===== src/rtl/regdump_pkg.sv =====
// Shared types and constants for the register-dump UART engine.
// The dump FSM and the byte transmitter both import this package.
package regdump_pkg;

  typedef enum logic [2:0] {
    IDLE,
    HDR,
    SEL,
    CAP,
    SEND,
    FIN
  } dump_state_t;

  localparam bit   MSB_FIRST      = 1'b1;
  localparam logic START_BIT      = 1'b0;
  localparam logic STOP_BIT       = 1'b1;
  localparam int   BITS_PER_FRAME = 10;

  // Byte bc of a captured word in transmit order (bc=0 is sent first).
  function automatic logic [7:0] word_byte(input logic [31:0] word, input logic [1:0] bc);
    logic [1:0] lane;
    lane = MSB_FIRST ? (2'd3 - bc) : bc;
    return word[{lane, 3'b000} +: 8];
  endfunction

endpackage


===== src/rtl/uart_tx_byte.sv =====
// 8N1 byte transmitter with a valid/ready input; one idle (ready) cycle of
// tx=1 separates consecutive frames.
module uart_tx_byte
  import regdump_pkg::*;
#(
  parameter int CLKS_PER_BIT = 16
) (
  input  logic       clk,
  input  logic       rstn,
  input  logic [7:0] data,
  input  logic       valid,
  output logic       ready,
  output logic       tx
);

  localparam int             TW        = (CLKS_PER_BIT > 2) ? $clog2(CLKS_PER_BIT) : 1;
  localparam logic [TW-1:0]  LAST_TICK = TW'(CLKS_PER_BIT - 1);
  localparam logic [3:0]     LAST_BIT  = 4'(BITS_PER_FRAME - 1);

  logic          active;
  logic [TW-1:0] bit_timer;
  logic [3:0]    bit_cnt;   // 0 = start, 1..8 = data, 9 = stop
  logic [7:0]    shreg;

  assign ready = ~active;

  // NOTE: sequential state uses non-blocking assignments so every flop
  // samples pre-edge values regardless of statement order.
  always_ff @(posedge clk or negedge rstn) begin
    if (!rstn) begin
      active    <= 1'b0;
      bit_timer <= '0;
      bit_cnt   <= '0;
      shreg     <= '0;
      tx        <= STOP_BIT;
    end else if (!active) begin
      if (valid) begin
        active    <= 1'b1;
        bit_timer <= '0;
        bit_cnt   <= '0;
        shreg     <= data;
        tx        <= START_BIT;
      end
    end else if (bit_timer != LAST_TICK) begin
      bit_timer <= bit_timer + 1'b1;
    end else begin
      bit_timer <= '0;
      if (bit_cnt == LAST_BIT) begin
        active <= 1'b0;
      end else begin
        bit_cnt <= bit_cnt + 4'd1;
        if (bit_cnt == LAST_BIT - 4'd1) begin
          tx <= STOP_BIT;
        end else begin
          tx    <= shreg[0];
          shreg <= shreg >> 1;
        end
      end
    end
  end

endmodule


===== src/rtl/regdump_uart_tx.sv =====
// Debug register-dump engine: walks the CPU debug read port and streams a
// sync byte followed by every register (MSB byte first) over an 8N1 UART.
module regdump_uart_tx
  import regdump_pkg::*;
#(
  parameter int         CLKS_PER_BIT = 16,
  parameter int         NUM_REGS     = 32,
  parameter int         SETTLE       = 1,
  parameter logic [7:0] SYNC_BYTE    = 8'h5A
) (
  input  logic        clk,
  input  logic        rstn,
  input  logic        start,
  output logic [4:0]  reg_sel,
  input  logic [31:0] reg_data,
  output logic        tx,
  output logic        busy,
  output logic        done
);

  localparam logic [4:0] LAST_IDX    = 5'(NUM_REGS - 1);
  localparam logic [3:0] LAST_SETTLE = 4'(SETTLE - 1);

  dump_state_t state;
  logic [4:0]  idx;
  logic [1:0]  bc;
  logic [3:0]  settle_cnt;
  logic [31:0] shadow;
  logic        byte_valid;
  logic        byte_ready;
  logic [7:0]  byte_data;
  logic        accept;

  // NOTE: a fully specified conditional assign cannot infer a latch.
  assign byte_data = (state == HDR) ? SYNC_BYTE : word_byte(shadow, bc);
  assign accept    = byte_valid & byte_ready;

  uart_tx_byte #(
    .CLKS_PER_BIT(CLKS_PER_BIT)
  ) u_tx (
    .clk  (clk),
    .rstn (rstn),
    .data (byte_data),
    .valid(byte_valid),
    .ready(byte_ready),
    .tx   (tx)
  );

  // NOTE: shadow is a plain register, not a memory array, so it is reset
  // with the rest of the state.
  always_ff @(posedge clk or negedge rstn) begin
    if (!rstn) begin
      state      <= IDLE;
      idx        <= '0;
      bc         <= '0;
      settle_cnt <= '0;
      shadow     <= '0;
      reg_sel    <= '0;
      byte_valid <= 1'b0;
      busy       <= 1'b0;
      done       <= 1'b0;
    end else begin
      done <= 1'b0;
      unique case (state)
        IDLE: begin
          // The done cycle is still IDLE; a start landing on it is dropped.
          if (start && !done) begin
            state      <= HDR;
            busy       <= 1'b1;
            byte_valid <= 1'b1;
          end
        end
        HDR: begin
          if (accept) begin
            byte_valid <= 1'b0;
            idx        <= '0;
            reg_sel    <= '0;
            settle_cnt <= '0;
            state      <= SEL;
          end
        end
        SEL: begin
          if (settle_cnt == LAST_SETTLE) begin
            settle_cnt <= '0;
            state      <= CAP;
          end else begin
            settle_cnt <= settle_cnt + 4'd1;
          end
        end
        CAP: begin
          shadow     <= reg_data;
          bc         <= '0;
          byte_valid <= 1'b1;
          state      <= SEND;
        end
        SEND: begin
          if (accept) begin
            if (bc == 2'd3) begin
              byte_valid <= 1'b0;
              if (idx == LAST_IDX) begin
                state <= FIN;
              end else begin
                idx        <= idx + 5'd1;
                reg_sel    <= idx + 5'd1;
                settle_cnt <= '0;
                state      <= SEL;
              end
            end else begin
              bc <= bc + 2'd1;
            end
          end
        end
        FIN: begin
          if (byte_ready) begin
            done    <= 1'b1;
            busy    <= 1'b0;
            idx     <= '0;
            reg_sel <= '0;
            state   <= IDLE;
          end
        end
        default: state <= IDLE;
      endcase
    end
  end

endmodule


===== config.mk =====
export PLATFORM = ihp-sg13g2
export DESIGN_NAME = regdump_uart_tx
export DESIGN_NICKNAME = d
export VERILOG_FILES = /design/src/rtl/regdump_pkg.sv /design/src/rtl/uart_tx_byte.sv /design/src/rtl/regdump_uart_tx.sv
export SDC_FILE = /design/constraint.sdc
export NUM_CORES = 1
export LEC_CHECK = 0
export BUFFER_PORTS_ARGS = -buffer_cell sg13g2_buf_4
export CORE_MARGIN = 30
export CORE_UTILIZATION = 35
export DETAILED_ROUTE_END_ITERATION = 10
export PLACE_DENSITY_LB_ADDON = 0.25
export SYNTH_ARGS = -nofsm -noshare
export SYNTH_HDL_FRONTEND = slang
export SYNTH_SLANG_ARGS = --single-unit
export TNS_END_PERCENT = 100

===== constraint.sdc =====
create_clock -name clk -period 1 [get_ports clk]
set_input_delay 0.15 -clock clk [delete_from_list [all_inputs] [get_ports clk]]
set_output_delay 0.15 -clock clk [all_outputs]
set_load 0.05 [all_outputs]

# Word level (Yosys, flattened, before mapping)
# Index checks and enable logic that the tools add are counted.
# word_totals
regBits	67
inputBits	35
output_inout_bits	8
word_cells	114
# op_classes
addsub	6
n_eq_ne	21
shift	1
muxes	53
n_bitwise	2
reduce_logical	18
# op_table
operator	count
2-to-1 mux 8 bit	6
2-to-1 mux 4 bit	11
variable part select 32 x 6 -> 8 bit	1
2-to-1 mux 5 bit	5
inequality test 2 bit (second input constant)	11
2-to-1 mux 3 bit	7
case mux 3 bit (6 select lines)	1
2-to-1 mux 1 bit	16
case mux 5 bit (3 select lines)	1
adder 4 x 1 -> 4 bit (second input constant)	3
case mux 4 bit (3 select lines)	1
AND reduction 6 bit	2
AND reduction 5 bit	2
AND reduction 3 bit	3
equality test 4 bit (second input constant)	2
equality test 3 x 2 -> 1 bit (second input constant)	2
equality test 3 bit (second input constant)	2
nonzero test 2 bit	3
nonzero test 3 bit	2
adder 5 x 1 -> 5 bit (second input constant)	1
equality test 5 bit (second input constant)	1
logical NOT 4 bit	1
2-to-1 mux 2 bit	2
inequality test 4 bit (second input constant)	1
14 further kinds	14

# Depth between registers and ports, before layout
# Gate-level depths: netlist of the first run.
# logic_depth
word_depth	5
ltp_mapped	6

# Hierarchy
# A second synthesis of the first run with hierarchy kept.
# unflattened
hier_cells	304
hier_area_um2	6047.2
# modules_own_cells
module	instances	cells_per_inst	area_per_inst_um2
regdump_uart_tx	1	208	4438.0
uart_tx_byte	1	96	1609.3

# Worst setup path before layout of the first run
# OpenSTA, ideal clock, no wires.
# synth_timing
path_type	flip-flop to flip-flop
start	register idx[0]
end	register settle_cnt[0]
setup_ns	0.118
t_arrival_ns	1.125
path_slack_ns	-0.243
stages_incl_launch_ff	6
n_path_buf	0
cell_sequence	dfrbpq_1 > and3_2 > nand3_1 > a221oi_1 > or2_2 > mux2_2
# synth_via
elab_chain_cells	3
# synth_lines
item	line_no	rtl
start: declaration	regdump_uart_tx.sv:25	logic [4:0] idx;
start signal: assignment	regdump_uart_tx.sv:103	idx <= idx + 5'd1;
equality test 5 bit	regdump_uart_tx.sv:100	if (idx == LAST_IDX) begin
inequality test 2 bit (no line)	-	
AND reduction 5 bit (no line)	-	
end signal: assignment	regdump_uart_tx.sv:87	settle_cnt <= settle_cnt + 4'd1;
end: declaration	regdump_uart_tx.sv:27	logic [3:0] settle_cnt;
# No other way between the ends.
# A chain may end at the register's enable or synchronous reset.

# Worst setup path after layout of the first run
# layout_timing
start	register idx[2]
end	register settle_cnt[0]
# The elaborated chain is that of the path after synthesis.

==> results of run 1 <==
## flip-flops by register name, summed over array words and instances (netlist names)
name,cells
shadow,32
settle_cnt,4
u_tx.bit_timer,4
u_tx.bit_cnt,4
u_tx.active,1
u_tx.shreg,8
done,1
busy,1
state,3
bc,2
byte_valid,1
u_tx.tx,1
idx,5
## routing by layer
| layer | up-vias | global-route usage (%) |
|---|---|---|
| Metal1 | 1424 | - |
| Metal2 | 1136 | 10.6 |
| Metal3 | 33 | 7.24 |
| Metal4 | 0 | 0 |
| Metal5 | - | 0 |
## critical path, stage by stage, from the launching register on
cell      delay (ns)
dfrbpq_2        0.18
and3_2          0.14
nand3_1         0.15
a221oi_1        0.24
or2_2           0.16
mux2_2          0.10
## cell families (layout without fill, tap and decap cells)
logic type      after synthesis  after routing  share of synthesized area (%)
compound gates               57             57                           9.31
xor+xnor                      6              6                           1.48
buf+inv                      22            203                           3.35
flops                        67             67                           55.6
mux                          45             45                           16.6
simple gates                 87             87                           13.7
## layout by cell type, fill, tap and decap left out, types with 3 or more instances in the layout
cell and count:
nor3_2 5, nor2b_1 3, nand2_1 23, a22oi_1 6
nor3_1 3, a21oi_1 13, mux4_1 8, a21oi_2 3
dfrbpq_1 59, buf_8 29, mux2_1 36, or2_1 4
nand3_1 5, buf_2 22, nor2_1 12, dfrbpq_2 8
xor2_1 3, inv_1 22, and2_1 4, dlygate4sd3_1 32
o21ai_1 31, a21o_1 3, nand2b_1 12, xnor2_1 3
buf_4 42, buf_1 54
## per-stage QoR
stage	setup TNS [ns]	std cells	hold slack [ns]	cell area, µm²
after global routing	-2.19	465	0.00193	8290
final	-0.566	465	0.0186	8290
after detailed placement	-0.749	382	0.275	7000
after CTS	-0.671	453	0.00173	8030
after floorplan	-0.550	284	0.247	5910
after global placement	-0.593	382	0.271	7000
## report_power, final
part           total, mW  internal [mW]  switching (mW)
clock network       2.01           1.24           0.767
registers           4.59           4.37           0.225
logic               1.38          0.789           0.591
## how the worst max path moves through the flow
stage	from	end	slack [ns]	cells after the start
2_1_floorplan	idx[0]	settle_cnt[0]	-0.13	5
3_3_place_gp	idx[2]	settle_cnt[2]	-0.10	5
3_5_place_dp	idx[2]	settle_cnt[0]	-0.11	5
4_1_cts	idx[2]	settle_cnt[0]	-0.11	5
5_1_grt	idx[2]	settle_cnt[1]	-0.18	5
6_report	idx[2]	settle_cnt[0]	-0.09	5
## area by class of cell
class	count	area (µm²)	share of cell area, %
multi-input combinational	195	2450	29.5
inverter	11	63.5	0.766
clock buffer	17	392	4.73
sequential	67	3300	39.8
clock inverter	13	70.8	0.854
timing repair buffer	162	2020	24.3
## what timing repair did
| action | CTS | global route |
|---|---|---|
| endpoints found under the setup margin | 21 | 60 |
| resized for setup | 8 | 25 |
| setup buffers | 13 | 10 |
| pin swaps | 10 | 16 |
| hold buffers | 28 | 4 |
| endpoints found under the hold margin | 28 | 4 |
==> impl_metrics.py, run 1 <==
metrics = {
    "routing": {
        "antenna_left": 0,
        "wl_per_cell_um": 23.9,
        "vias_per_cell": 5.58,
        "top_layer_used": "Metal4",
        "wl_mm": 11.1,
        "num_vias": 2593,
        "metal3WireLength_mm": 4.98,
        "metal4_length_um": 99,
        "drc": 0,
        "drtIter0Drc": 83,
        "wl_metal2_mm": 6.02,
        "drt_pass1_iterations": 4,
    },
    "cells_and_area": {
        "antenna_cells": 0,
        "drive_gt1_share_pct": 26.0,
        "num-fill-cells": 904,
        "syn_to_final_growth_pct": 40.4,
        "post-route-util_pct": 49.7,
        "nets": 489,
    },
    "yosys": {
        "ys_warn_count": 1,
        "syn_inst": 284,
        "synth_cell_types": 38,
        "netlist.area_leader.share_pct": 55.6,
        "yosys-top-cells-area": "dfrbpq_1 (56%), mux2_1 (11%), mux4_1 (5.2%), o21ai_1 (4.8%), nand2_1 (2.8%)",
        "synthTopCellsByCount": "dfrbpq_1 (67), mux2_1 (36), o21ai_1 (31)",
        "yosysMostFrequentCell": "dfrbpq_1",
        "synth_area_per_cell_um2": 20.8,
        "syn_area_mm2": 0.00590,
        "yosys_register_bits": 67,
        "synth-main-ff-cell": "dfrbpq_1",
        "syn-num-nets": 319,
        "ys_seq_area_share_pct": 55.6,
        "yosysTopAreaCell": "dfrbpq_1",
    },
    "global_routing": {
        "grt_pass1_vias": 2769,
        "grtUsageTotal_pct": 4.36,
        "grt_max_degree": 17,
        "grt_pass1_wl_mm": 17.8,
        "overflow": 0,
        "grt_antenna_before_repair": 0,
    },
    "sta": {
        "drv_slew": 0,
        "finalCritPeriodShare_pct": 109,
        "fin_crit_ns": 1.09,
        "finalHoldViolations": 0,
        "fin_ws_ns": -0.0944,
        "clock_skew_ns": 0.00410,
        "worst_pin_slew_ns": 0.238,
        "fmax_mhz": 914,
        "rsz0062_at_grt": "yes",
        "slew-limit-headroom_pct": 90.5,
        "final-setup-viol-count": 12,
        "drv_fanout": 1,
    },
    "power": {
        "powerDensity_mw_per_mm2": 964,
        "p_leak_nw": 598,
        "power_mw": 7.98,
        "vdd_ir_drop_max_mv": 17.2,
    },
    "hold_path": {
        "hold_path_end": "shadow[19]",
        "hold_start": "reg_data[19]",
        "worstHoldPathCells": 2,
        "hp-class": "in -> reg",
    },
    "clocking": {
        "cts_num_sinks": 67,
        "htree_levels": 4,
        "path_clk_slew_ns": 0.03,
        "clk_latency_ns": 0.33,
        "cts_tree": "done",
        "cts_buffer_depth": 2,
        "cts_buffers": 17,
        "cts-root-buf": "buf_4",
    },
    "place": {
        "place_worst_setup_slack_ns": -0.105,
        "dp_hpwl_mm": 8.21,
        "port_buffers": 42,
        "place.gp.congestion": 0.516,
    },
    "critical_path": {
        "critical_path_class": "reg -> reg",
        "crit_arrival_ns": 1.31,
        "cp_max_fo": 4,
        "ff2ff_setup_slack_ns": -0.09,
        "r2r_cells": 5,
        "r2r-start": "idx[2]",
        "crit_path_start_kind": "flop",
        "r2r_end": "settle_cnt[0]",
        "crit_required_ns": 1.22,
        "crit_path_end_kind": "flop",
    },
    "die": {
        "die_area_mm2": 0.0360,
        "die_h_um": 190,
        "fp-row-count": 34,
        "io_pins": 43,
        "start_util_pct": 35.4,
        "placeableCoreArea_mm2": 0.0167,
        "taps": 0,
        "die_x_um": 190,
    },
    "outcome": {
        "outcome": "finished with violations",
        "violations": "fanout limit, setup timing",
    },
    "job": {
        "max-cap-violations": 0,
    },
}
Power figures use the tool's default switching activity.
==> inputs of run 2 (changes only) <==
--- a/config.mk
+++ b/config.mk
@@ -6,6 +6,7 @@
 export NUM_CORES = 1
 export LEC_CHECK = 0
 export BUFFER_PORTS_ARGS = -buffer_cell sg13g2_buf_4
+export CORE_ASPECT_RATIO = 0.9
 export CORE_MARGIN = 30
 export CORE_UTILIZATION = 35
 export DETAILED_ROUTE_END_ITERATION = 10
==> run 2 against run 1 <==
  * The flow still finishes with violations (fanout limit, setup timing)
  * Via count increased by 1.2%
  * Maximum frequency increased by 4.5%
  * Clock skew increased by 0.0026 ns
  * Non-clock buffer count increased by 5
  * Sequential share of layout area increased by 0.19 points
  * Total power about the same
  * Combinational power about the same
  * Sequential power about the same
  * Final cell count increased by 1.1%
  * Setup slack improved by 0.047 ns
  * Design area decreased by 0.53%
  * Die area about the same
  * Highest routed layer unchanged
==> impl_metrics.py, run 2 (synthesized netlist as in run 1, its figures left out) <==
metrics = {
    "place": {
        "dp_hpwl_mm": 8.12,
        "dp_cells": 394,
        "place_worst_setup_slack_ns": -0.0406,
        "port_buffers": 42,
        "place.gp.congestion": 0.518,
    },
    "routing": {
        "antenna_left": 0,
        "wl_mm": 11.1,
        "drtIter0Drc": 82,
        "wl_per_cell_um": 23.6,
        "vias_per_cell": 5.58,
        "drt_pass1_iterations": 4,
        "drc": 0,
        "num_vias": 2624,
    },
    "global_routing": {
        "grtUsageTotal_pct": 4.31,
        "grt_antenna_before_repair": 0,
        "grt_max_degree": 17,
        "overflow": 0,
        "grt_pass1_vias": 2852,
        "grt_pass1_wl_mm": 17.6,
    },
    "critical_path": {
        "r2r-start": "state[1]",
        "crit_arrival_ns": 1.26,
        "crit_path_end_kind": "flop",
        "critical_path_class": "reg -> reg",
        "crit_slowest_cell": "dfrbpq_2",
        "crit_required_ns": 1.22,
        "ff2ff_setup_slack_ns": -0.05,
        "crit_path_start_kind": "flop",
        "worstPathCellList": "nand2b_2 -> nor4_2 -> a221oi_1 -> or2_2 -> mux2_2",
        "cp_max_fo": 4,
        "r2r_end": "settle_cnt[0]",
        "r2r_cells": 5,
        "max_stage_delay_ns": 0.20,
    },
    "clocking": {
        "cts_buffer_depth": 2,
        "cts_num_sinks": 67,
        "clk_latency_ns": 0.34,
        "cts-root-buf": "buf_4",
        "htree_levels": 4,
        "cts_buffers": 17,
        "cts_tree": "done",
        "path_clk_slew_ns": 0.04,
    },
    "cells_and_area": {
        "syn_to_final_growth_pct": 39.7,
        "drive_gt1_share_pct": 24.7,
        "post-route-util_pct": 50.0,
        "antenna_cells": 0,
        "reg.largest.list": "shadow (32), u_tx.shreg (8), idx (5)",
        "final_cell_count_no_fill": 470,
        "final_common_cell": "buf_1",
        "largest_reg_flops": 32,
        "largest_register": "shadow",
        "final_cell_mix": "buf_1 (64), dfrbpq_1 (60), buf_4 (47)",
        "nets": 494,
    },
    "die": {
        "die_x_um": 197,
        "die_h_um": 183,
        "placeableCoreArea_mm2": 0.0165,
        "start_util_pct": 35.8,
        "fp-row-count": 32,
        "io_pins": 43,
        "die_area_mm2": 0.0361,
        "taps": 0,
    },
    "sta": {
        "worst_pin_slew_ns": 0.233,
        "clock_skew_ns": 0.00667,
        "fmax_mhz": 955,
        "finalCritPeriodShare_pct": 105,
        "finalHoldViolations": 0,
        "rsz0062_at_grt": "yes",
        "fin_ws_ns": -0.0474,
        "fin_tns_setup_ns": -0.159,
        "drv_fanout": 1,
        "slew-limit-headroom_pct": 90.7,
        "drv_slew": 0,
        "final-setup-viol-count": 6,
        "fin_crit_ns": 1.05,
    },
    "power": {
        "vdd_ir_drop_max_mv": 11.6,
        "power_mw": 7.99,
        "p_leak_nw": 586,
        "powerDensity_mw_per_mm2": 970,
    },
    "outcome": {
        "outcome": "finished with violations",
        "violations": "fanout limit, setup timing",
    },
    "job": {
        "max-cap-violations": 0,
    },
    "hold_path": {
        "hp-class": "in -> async",
    },
}
[run 2: cell type report]
cell class | count | area (µm²)
Fill cell | 900 | 8250
Inverter | 11 | 61.7
Multi-Input combinational cell | 195 | 2450
Clock inverter | 13 | 70.8
Timing Repair Buffer | 167 | 1970
Clock buffer | 17 | 392
Sequential cell | 67 | 3290
[run 2: critical path: cells and delay by family (launching register included)]
family,cells,cell delay (ns)
muxes,1,0.13
DFF,1,0.20
and+or+nand+nor,3,0.47
AOI/OAI and AO/OA,1,0.14
[run 2: worst max-delay path by stage]
stage	start	to	slack (ns)	cells past startpoint
floorplan	idx[0]	settle_cnt[0]	-0.13	5
global placement	u_tx.active	state[0]	-0.07	5
detailed placement	state[2]	settle_cnt[0]	-0.04	5
CTS	state[1]	settle_cnt[0]	-0.04	5
global route	idx[2]	settle_cnt[2]	-0.11	5
finish	state[1]	settle_cnt[0]	-0.05	5
[run 2: timing repair]
action,CTS,global route
pin swaps,9,16
endpoints found under the hold margin,31,1
resized for setup,7,14
setup buffers,4,12
hold buffers,31,1
endpoints found under the setup margin,49,58
[run 2: per-stage QoR]
| stage | instance area (µm²) | hold WS (ns) |
|---|---|---|
| floorplan | 5910 | 0.247 |
| global placement | 7090 | 0.271 |
| detailed placement | 7090 | 0.277 |
| CTS | 8100 | 0.000122 |
| global route | 8240 | 0.0868 |
| finish | 8240 | 0.115 |
[run 2: routing by layer]
layer	up-vias	track usage, %	wire length (µm)
Metal4	0	0	70
Metal5	-	0	0
Metal3	18	7.10	5070
Metal2	1180	10.5	5940
Metal1	1426	-	-
[run 2: power breakdown]
group          total, mW  switching [mW]  internal (mW)
sequential          4.58           0.218           4.37
clock               2.02           0.778           1.24
combinational       1.39           0.592          0.794
total               7.99            1.59           6.40
==> inputs of run 3 (changes only) <==
--- a/config.mk
+++ b/config.mk
@@ -5,11 +5,12 @@
 export SDC_FILE = /design/constraint.sdc
 export NUM_CORES = 1
 export LEC_CHECK = 0
-export BUFFER_PORTS_ARGS = -buffer_cell sg13g2_buf_4
+export CAP_MARGIN = 20
 export CORE_ASPECT_RATIO = 0.9
 export CORE_MARGIN = 30
 export CORE_UTILIZATION = 35
 export DETAILED_ROUTE_END_ITERATION = 10
+export DONT_BUFFER_PORTS = 1
 export PLACE_DENSITY_LB_ADDON = 0.25
 export SYNTH_ARGS = -nofsm -noshare
 export SYNTH_HDL_FRONTEND = slang
==> constraint.sdc (replaced) <==
create_clock -name clk -period 1.3 [get_ports clk]
set_input_delay 0.195 -clock clk [delete_from_list [all_inputs] [get_ports clk]]
set_output_delay 0.195 -clock clk [all_outputs]
set_load 0.05 [all_outputs]
==> run 3 against run 2 <==
  * The flow finishes with violations (hold timing, fanout limit)
  * Total power shrank 26%
  * Register-to-register slack gained 0.19 ns
  * Setup slack gained 0.19 ns
  * Maximum frequency shrank 9.8%
  * Count of clock-buffer cells in the layout is the same
==> impl_metrics.py, run 3 (synthesized netlist as in run 1, its figures left out) <==
metrics = {
    "outcome": {
        "outcome": "finished with violations",
        "violations": "hold timing, fanout limit",
    },
    "sta": {
        "fin_ws_ns": 0.138,
        "fmax_mhz": 861,
        "rsz0062_at_grt": "no",
        "finalHoldViolations": 30,
        "drv_slew": 0,
        "fin_tns_setup_ns": 0,
        "worst_pin_slew_ns": 0.425,
        "slew-limit-headroom_pct": 83.1,
        "clock_skew_ns": 0.00677,
        "fin_crit_ns": 1.16,
        "hold_ws_ns": -0.0269,
        "finalCritPeriodShare_pct": 89.4,
        "final-setup-viol-count": 0,
        "drv_fanout": 3,
    },
    "cells_and_area": {
        "final_cell_count_no_fill": 370,
        "num-fill-cells": 965,
        "nets": 394,
        "final_cell_mix": "dfrbpq_1 (67), dlygate4sd3_1 (37), mux2_1 (36)",
        "final_common_cell": "dfrbpq_1",
        "antenna_cells": 0,
        "multiInputGateArea_mm2": 0.00243,
        "post-route-util_pct": 42.9,
        "seqCellArea_mm2": 0.00328,
        "largest_register": "shadow",
        "reg.largest.list": "shadow (32), u_tx.shreg (8), idx (5)",
        "largest_reg_flops": 32,
        "syn_to_final_growth_pct": 20.0,
        "drive_gt1_share_pct": 10.3,
    },
    "routing": {
        "wl_mm": 10.4,
        "antenna_left": 0,
        "vias_per_cell": 6.13,
        "num_vias": 2269,
        "drc": 0,
        "wl_per_cell_um": 28.2,
        "drtIter0Drc": 72,
        "drt_pass1_iterations": 4,
    },
    "die": {
        "fp-row-count": 32,
        "die_x_um": 197,
        "io_pins": 43,
        "start_util_pct": 35.8,
        "taps": 0,
        "die_h_um": 183,
        "die_area_mm2": 0.0361,
        "placeableCoreArea_mm2": 0.0165,
    },
    "power": {
        "p_leak_nw": 637,
        "clockPowerShare_pct": 26.2,
        "p_int_mw": 4.77,
        "comb_power_share_pct": 13.8,
        "power_mw": 5.91,
        "vdd_ir_drop_max_mv": 4.76,
        "powerDensity_mw_per_mm2": 835,
        "pwr-share-seq_pct": 60.0,
        "p_sw_mw": 1.14,
        "sw_frac_of_total_pct": 19.3,
    },
    "global_routing": {
        "grt_max_degree": 68,
        "grt_pass1_vias": 2491,
        "overflow": 0,
        "grt_pass1_wl_mm": 16.2,
        "grt_antenna_before_repair": 0,
        "grtUsageTotal_pct": 3.98,
    },
    "critical_path": {
        "crit_path_start_kind": "flop",
        "critical_path_class": "reg -> reg",
        "crit_required_ns": 1.50,
        "max_stage_delay_ns": 0.27,
        "r2r_cells": 5,
        "crit_slowest_cell": "dfrbpq_1",
        "worstPathCellList": "nand2b_2 -> nand2b_2 -> nor3_2 -> a21oi_1 -> a21oi_1",
        "crit_path_end_kind": "flop",
        "crit_arrival_ns": 1.36,
        "startpoint": "state[2]",
        "r2r-start": "state[2]",
        "cp_max_fo": 8,
    },
    "job": {
        "max-cap-violations": 0,
    },
    "clocking": {
        "cts_num_sinks": 67,
        "cts_tree": "done",
        "htree_levels": 4,
        "cts-root-buf": "buf_4",
        "path_clk_slew_ns": 0.03,
        "cts_buffer_depth": 2,
        "cts_buffers": 17,
        "clk_latency_ns": 0.33,
        "cts_setup_buffers": 0,
    },
    "place": {
        "place.gp.congestion": 0.524,
        "port_buffers": 0,
        "dp_hpwl_mm": 7.25,
        "place_worst_setup_slack_ns": 0.135,
        "dp_cells": 303,
    },
    "hold_path": {
        "hp-class": "in -> async",
    },
}
## run 3: cell types whose count changed in the layout (fill, tap and decap cells not counted), moves of 5 or more
cell           delta
dlygate4sd3_1     +5
buf_8             -6
buf_1            -40
buf_4            -44
dfrbpq_1          +7
buf_2            -15
dfrbpq_2          -7
## run 3: metrics by stage
stage | cell area [µm²] | hold slack (ns)
4_1_cts | 6990 | 0.00160
5_1_grt | 7080 | -0.0105
6_report | 7080 | -0.0269
2_1_floorplan | 5900 | 0.260
3_5_place_dp | 6010 | 0.276
3_3_place_gp | 6010 | 0.273
## run 3: worst max-delay path: cells and delay by family (launching register included)
kind	cells	cell delay (ns)
compound gates	2	0.19
simple gates	3	0.58
flops	1	0.27
## run 3: area by class of cell
type                    count  area share [%]
repair buffers             67            11.9
flip-flops and latches     67            46.4
multi-input cells         195            34.3
clock inverters            13           0.999
clock buffers              17            5.54
inverters                  11           0.871
## run 3: worst paths after layout
| check | to | slack (ns) |
|---|---|---|
| worst max-delay path | idx[1] | 0.14 |
| worst min-delay path | shadow[28] | -0.03 |
| worst max register to register | idx[1] | 0.14 |
| worst min register to register | u_tx.shreg[7] | 0.29 |
| max in group asynchronous | idx[4] | 0.54 |
| min in group clk | busy | 0.20 |
## run 3: what timing repair did
action	CTS	global route
gates resized for setup	0	1
endpoints found under the setup margin	0	3
hold endpoints to repair	32	12
hold buffers	32	5
## run 3: power by group through the flow
stage	Clock [mW]	Combinational [mW]	Sequential, mW
after floorplan	0	0.650	3.51
after global placement	0	0.723	3.57
after detailed placement	0	0.729	3.58
after CTS	1.59	0.791	3.56
after global routing	1.68	0.910	3.59
final	1.55	0.817	3.55
## run 3: per-layer routing
metal   GRT usage (%)  vias to the layer above  wire length, µm
Metal1              -                     1230                -
Metal2           9.18                     1026             5360
Metal3           6.95                       13             5010
Metal4              0                        0               61
Metal5              0                        -                0
